**src/rtl/mem_1r1w_param.sv**
```systemverilog
// Parametrised 1R1W memory with post-reset zero sweep, masked writes and write-first reads.
// Read latency 1 (or 2 with OUT_REG); no backpressure, requests while not ready are dropped.
module mem_1r1w_param #(
  parameter int DEPTH     = 32,
  parameter int WIDTH     = 64,
  parameter int MASK_GRAN = 16,
  parameter int OUT_REG   = 0,
  parameter int INIT_ZERO = 1,
  localparam int AW = (DEPTH > 2) ? $clog2(DEPTH) : 1,
  localparam int MW = WIDTH / MASK_GRAN
) (
  input  logic             clock,
  input  logic             reset_n,
  output logic             ready,
  input  logic [AW-1:0]    R0_addr,
  input  logic             R0_en,
  output logic [WIDTH-1:0] R0_data,
  output logic             R0_valid,
  input  logic [AW-1:0]    W0_addr,
  input  logic             W0_en,
  input  logic [WIDTH-1:0] W0_data,
  input  logic [MW-1:0]    W0_mask
);

  localparam logic [AW:0] LAST = (AW+1)'(DEPTH - 1);

  typedef struct packed {
    logic          vld;
    logic          inr;
    logic [AW-1:0] addr;
  } rd_req_t;

  logic             ready_q;
  logic [AW-1:0]    init_cnt;
  logic             sweep_we;
  logic             wr_acc;
  rd_req_t          rq;
  logic             d1_vld;
  logic [WIDTH-1:0] d1_dat;
  logic [WIDTH-1:0] mem [DEPTH];

  assign ready = ready_q;

  // reset_n gating keeps the array untouched while reset is held
  assign sweep_we = (INIT_ZERO != 0) && !ready_q && reset_n;
  assign wr_acc   = ready_q && W0_en && ({1'b0, W0_addr} <= LAST);

  always_ff @(posedge clock or negedge reset_n) begin
    if (!reset_n) begin
      ready_q  <= 1'b0;
      init_cnt <= '0;
    end else if (!ready_q) begin
      if (INIT_ZERO == 0 || {1'b0, init_cnt} == LAST) begin
        ready_q <= 1'b1;
      end else begin
        init_cnt <= init_cnt + 1'b1;
      end
    end
  end

  always_ff @(posedge clock) begin
    if (sweep_we) begin
      mem[init_cnt] <= '0;
    end else if (wr_acc) begin
      for (int i = 0; i < MW; i++) begin
        if (W0_mask[i]) begin
          mem[W0_addr][i*MASK_GRAN +: MASK_GRAN] <= W0_data[i*MASK_GRAN +: MASK_GRAN];
        end
      end
    end
  end

  // The array is read one cycle after acceptance, so a same-cycle write has
  // already landed (write-first) while a write on the next edge is not yet seen.
  always_ff @(posedge clock or negedge reset_n) begin
    if (!reset_n) begin
      rq     <= '0;
      d1_vld <= 1'b0;
      d1_dat <= '0;
    end else begin
      rq.vld  <= ready_q && R0_en;
      rq.inr  <= ({1'b0, R0_addr} <= LAST);
      rq.addr <= R0_addr;
      d1_vld  <= rq.vld;
      if (rq.vld) begin
        d1_dat <= rq.inr ? mem[rq.addr] : '0;
      end
    end
  end

  if (OUT_REG != 0) begin : g_oreg
    logic             d2_vld;
    logic [WIDTH-1:0] d2_dat;

    always_ff @(posedge clock or negedge reset_n) begin
      if (!reset_n) begin
        d2_vld <= 1'b0;
        d2_dat <= '0;
      end else begin
        d2_vld <= d1_vld;
        if (d1_vld) begin
          d2_dat <= d1_dat;
        end
      end
    end

    assign R0_valid = d2_vld;
    assign R0_data  = d2_dat;
  end else begin : g_noreg
    assign R0_valid = d1_vld;
    assign R0_data  = d1_dat;
  end

endmodule

```
**config.mk**
```make
export PLATFORM = ihp-sg13g2
export DESIGN_NAME = mem_1r1w_param
export DESIGN_NICKNAME = d
export VERILOG_FILES = /design/src/rtl/mem_1r1w_param.sv
export SDC_FILE = /design/constraint.sdc
export NUM_CORES = 2
export LEC_CHECK = 0
export BUFFER_PORTS_ARGS = -buffer_cell sg13g2_buf_2
export CAP_MARGIN = 15
export CORE_MARGIN = 20
export CORE_UTILIZATION = 56
export DETAILED_ROUTE_END_ITERATION = 7
export PLACE_DENSITY = 0.79
export SLEW_MARGIN = 20
export SYNTH_ARGS = -nofsm -noshare
export SYNTH_HDL_FRONTEND = slang
export SYNTH_SLANG_ARGS = --single-unit
```
**constraint.sdc**
```tcl
create_clock -name clock -period 1.7 [get_ports clock]
set_input_delay 0.255 -clock clock [delete_from_list [all_inputs] [get_ports clock]]
set_output_delay 0.255 -clock clock [all_outputs]
set_load 0.02 [all_outputs]
```
==> impl.org <==
** Placed design
- The congestion estimate from routability-driven global placement came to 0.505.
- Input and output buffers added on the ports amount to 147.
- The number of placed instances, taps included, is 9,376.
- HPWL after detailed placement :: 298,000 um
- At the placement stage, the worst setup path has a slack of -397 ps.

** STA
- Clock skew on the completed layout was measured at 13.4 ps.
- On the final layout, the worst hold slack is 169 ps.
- Max-fanout violation count :: 1
- Max Clk Rate :: 572 MHz
- In the post-route analysis, the smallest setup slack over all paths is -47.6 ps.
- The worst path uses 103% of the clock period.
- Setup repair after global routing could not meet its margin everywhere.
- Setup total negative slack :: -3280 ps
- Slew at the pin closest to its max-slew limit :: 438 ps
- Final count of negative-setup-slack endpoints :: 239
- The max-slew violation count is 0.
- Min Tclk post-route :: 1750 ps
- In this run the tightest slew margin relative to its limit is 82.6%.
- The count of final hold-check violations came to 0.

** Clock tree
- The H-tree was split into 6 levels.
- Clock insertion delay at the later pin of the skew report :: 450 ps
- Cell at the root of the clock tree :: buf_16
- Clock-pin slew reported for the worst setup and hold paths after clock tree synthesis :: 20 ps
- TritonCTS built the clock tree.
- Clock buffers created by TritonCTS :: 347
- No sink is reached through more buffers than the 4 on the longest clock path.
- The clock drives 2,126 sinks.

** Layout
- The final layout contains 9,887 nets.
- Area growth from synthesis to layout :: 23.8%
- Ratio of cells with drive above 1 in the final layout :: 17.9%
- Fillers :: 12,400
- Final Instance Count excl. Fillers :: 9,835

** Power
- In this run the static leakage power is 8350 nW.
- Across the VDD grid, the largest voltage drop is 0.0165 V.
- Total power for the finished layout comes to 124 mW.
- For this design the ratio of total power to cell area is 539 mW/mm^2.

** GRT
- Global routing used 31.3% of the available Metal2 tracks.
- For this run, global-route usage on Metal4 was measured as 0.820%.
- For this run, global-route usage on Metal3 was measured as 20.8%.
- Remaining Overflow, GRT :: 0
- Global-route wire length before repair :: 565,000 um
- The via count of the first global-routing pass was 65,700.
- Largest net degree at the start of global routing :: 17
- Layer with the highest usage :: Metal2
- Initial antenna violation count :: 4
- In the global route stage, overall resource usage came out at 13.0%.

** Worst setup path
- The worst setup path is launched from a flop.
- STA classifies the critical path endpoint as a flop.
- Data arrives at the worst endpoint at 2080 ps.
- STA puts the critical path data required time at 2030 ps.
- Critical path peak fanout :: 7
- Kind of critical path :: flop to flop

** Synth
- For this run, the number of Yosys warnings is 1.
- Counting every instance in the synthesized netlist gives 6,566.
- The number of different library cells used by synthesis comes to 36.
- Sequential elements use 56.0% of the synthesized area.
- Count of state elements after synthesis :: 2,126
- Mean instance size in the synthesized netlist :: 28.3 um^2
- The synthesized netlist occupies a cell area of 0.186 mm^2.

** Floorplan
- Die extent in x :: 616 um
- During tapcell insertion the tool placed 0 well taps.
- After floorplanning, the core was sized to cover 0.329 mm^2.
- Total I/O pin count :: 148
- The floorplan step defined a die boundary enclosing 0.380 mm^2.
- For this configuration, the core starts out at a cell density of 56.6%.
- Die height :: 616 um
- Row generation in the floorplan step produced 151 rows.

** Routing
- The count of nets left with antenna violations once routing finished came out at 0.
- For this run, design rule violations remaining after detail routing come to 0.
- Number of vias after detailed routing :: 61,800
- Dividing the detail-routed via count by the number of cells gives 6.28.
- Starting DRC count in detailed routing :: 3,400
- Wire length reported by the detailed router :: 397,000 um
- Post-DR wirelength/cell :: 40.4 um
- Initial DRT Pass Iterations :: 5

** Outcome
- The flow ran to the end, but the final reports show violations.
- Violations in the final reports :: max-fanout violations, negative setup slack

** Min path
- The worst hold path belongs to the class primary input to flop.

** Flow run
- Across the run, the number of max-cap violations was 0.
[routing by layer]
layer	vias to the layer above	part of all wire (%)	wire length, um
Metal5	-	0.039	156
Metal4	25	4.1	16200
Metal3	1480	44	173000
Metal2	29700	52	208000
Metal1	30600	-	-
[flip-flops by register name, indices dropped and copies added (netlist names)]
name / flops
mem: 2048
R0_valid: 1
init_cnt: 5
rq: 7
R0_data: 64
ready: 1
[per-stage QoR]
step                      cell area, um^2  utilization, %
after floorplan                    201000               -
after global placement             211000            64.2
after detailed placement           211000            64.2
after CTS                          229000            69.5
after global routing               230000            70.1
final                              230000            70.1
[area by class of cell]
cell class / instances / area, um^2 / area share (%)
Clock inverter: 1 / 7.26 / 0.00315
Sequential cell: 2126 / 104000 / 45.2
Multi-Input combinational cell: 3609 / 67700 / 29.4
Antenna cell: 1 / 5.44 / 0.00236
Timing Repair Buffer: 1639 / 26300 / 11.4
Inverter: 33 / 181 / 0.0788
Clock buffer: 377 / 17100 / 7.42
Tie cell: 2049 / 14900 / 6.46
[cells in the final DEF, fill, tap and decap left out, types with 4 or more instances in the layout]
cell type      count
a21o_1            12
a21oi_1           35
a221oi_1          22
a22oi_1           70
and2_1            72
and2_2            28
buf_1            407
buf_16           496
buf_2            379
buf_4            299
buf_8            427
dfrbpq_1        2124
dlygate4sd3_1      8
inv_1             32
mux2_1          2167
mux4_1           512
nand2_1          134
nand2_2           50
nand2b_1          76
nand2b_2          13
nand3_1           62
nand4_1           13
nor2_1            66
nor2_2            44
nor2b_1            9
nor2b_2           13
nor3_1            32
nor4_1             6
nor4_2             4
o21ai_1          152
or2_1              8
tiehi           2049
[logic make-up (layout without fill, tap and decap cells)]
family | count (synthesis) | count (layout) | synth area share [%]
compound gates | 291 | 291 | 1.57
xor+xnor | 4 | 4 | 0.0312
buf+inv | 830 | 2050 | 7.73
flops | 2126 | 2126 | 56.0
mux | 2680 | 2680 | 31.6
other cells | 1 | 2050 | 0.00390
simple gates | 634 | 634 | 3.05
[final timing paths]
| kind | cells after the start | to | slack (ps) | start |
|---|---|---|---|---|
| setup / recovery | 12 | mem[3][2]$_DFFE_PP_ | -50 | ready$_DFF_PN0_ |
| hold / removal | 3 | mem[5][21]$_DFFE_PP_ | 170 | W0_data[21] |
| setup reg to reg | 12 | mem[3][2]$_DFFE_PP_ | -50 | ready$_DFF_PN0_ |
| hold reg to reg | 2 | R0_data[7]$_DFFE_PN0P_ | 290 | R0_data[7]$_DFFE_PN0P_ |
| max in group asynchronous | 5 | R0_data[58]$_DFFE_PN0P_ | 380 | reset_n |
| min in group asynchronous | 2 | R0_data[18]$_DFFE_PN0P_ | 240 | reset_n |
[synth_stat cells]
cell type	n	area [um^2]
nand2b_1	85	771
xnor2_1	3	43.5
buf_4	164	2380
nand3_1	62	562
mux4_1	512	19500
a22oi_1	70	759
nor3_1	33	299
a21o_1	12	152
buf_8	189	4460
mux2_1	2167	39300
nand4_1	13	142
o21ai_1	152	1380
and2_1	99	898
nor4_2	4	87.1
nand2b_2	4	58.1
nand3b_1	1	12.7
nand2_2	46	501
xor2_1	1	14.5
a21oi_1	35	318
inv_1	33	180
tiehi	1	7.26
nor3_2	2	32.7
buf_1	65	472
buf_2	284	2580
nor4_1	6	65.3
nor2_1	72	523
or2_1	8	72.6
nor2b_1	13	118
a221oi_1	22	319
buf_16	95	4310
nand2_1	138	1000
and2_2	1	10.9
nor2_2	38	414
nor2b_2	9	114
dfrbpq_1	2126	104000
mux2_2	1	20.0
[power breakdown]
group          internal (mW)  switching, mW
Clock                   32.2           15.7
Sequential              69.3          0.447
Combinational           3.30           3.04
Total                    105           19.2
[worst max-delay path, cell delays in order, from the launching register on]
cell      delay [ps]
dfrbpq_2         210
and2_2           120
nor2b_2          170
buf_8            120
buf_8             90
nand4_1          140
and2_2           170
buf_4             90
buf_8             80
nor2_2            90
buf_8            110
buf_16            80
mux2_1           150
[what timing repair did]
item                                    CTS  global route
setup endpoints to repair              1906          1630
setup buffers                            17            58
resized for setup                        43           150
hold buffers                              7             1
endpoints found under the hold margin     7             1
pin swaps                                14            33
Power figures use the tool's default switching activity.
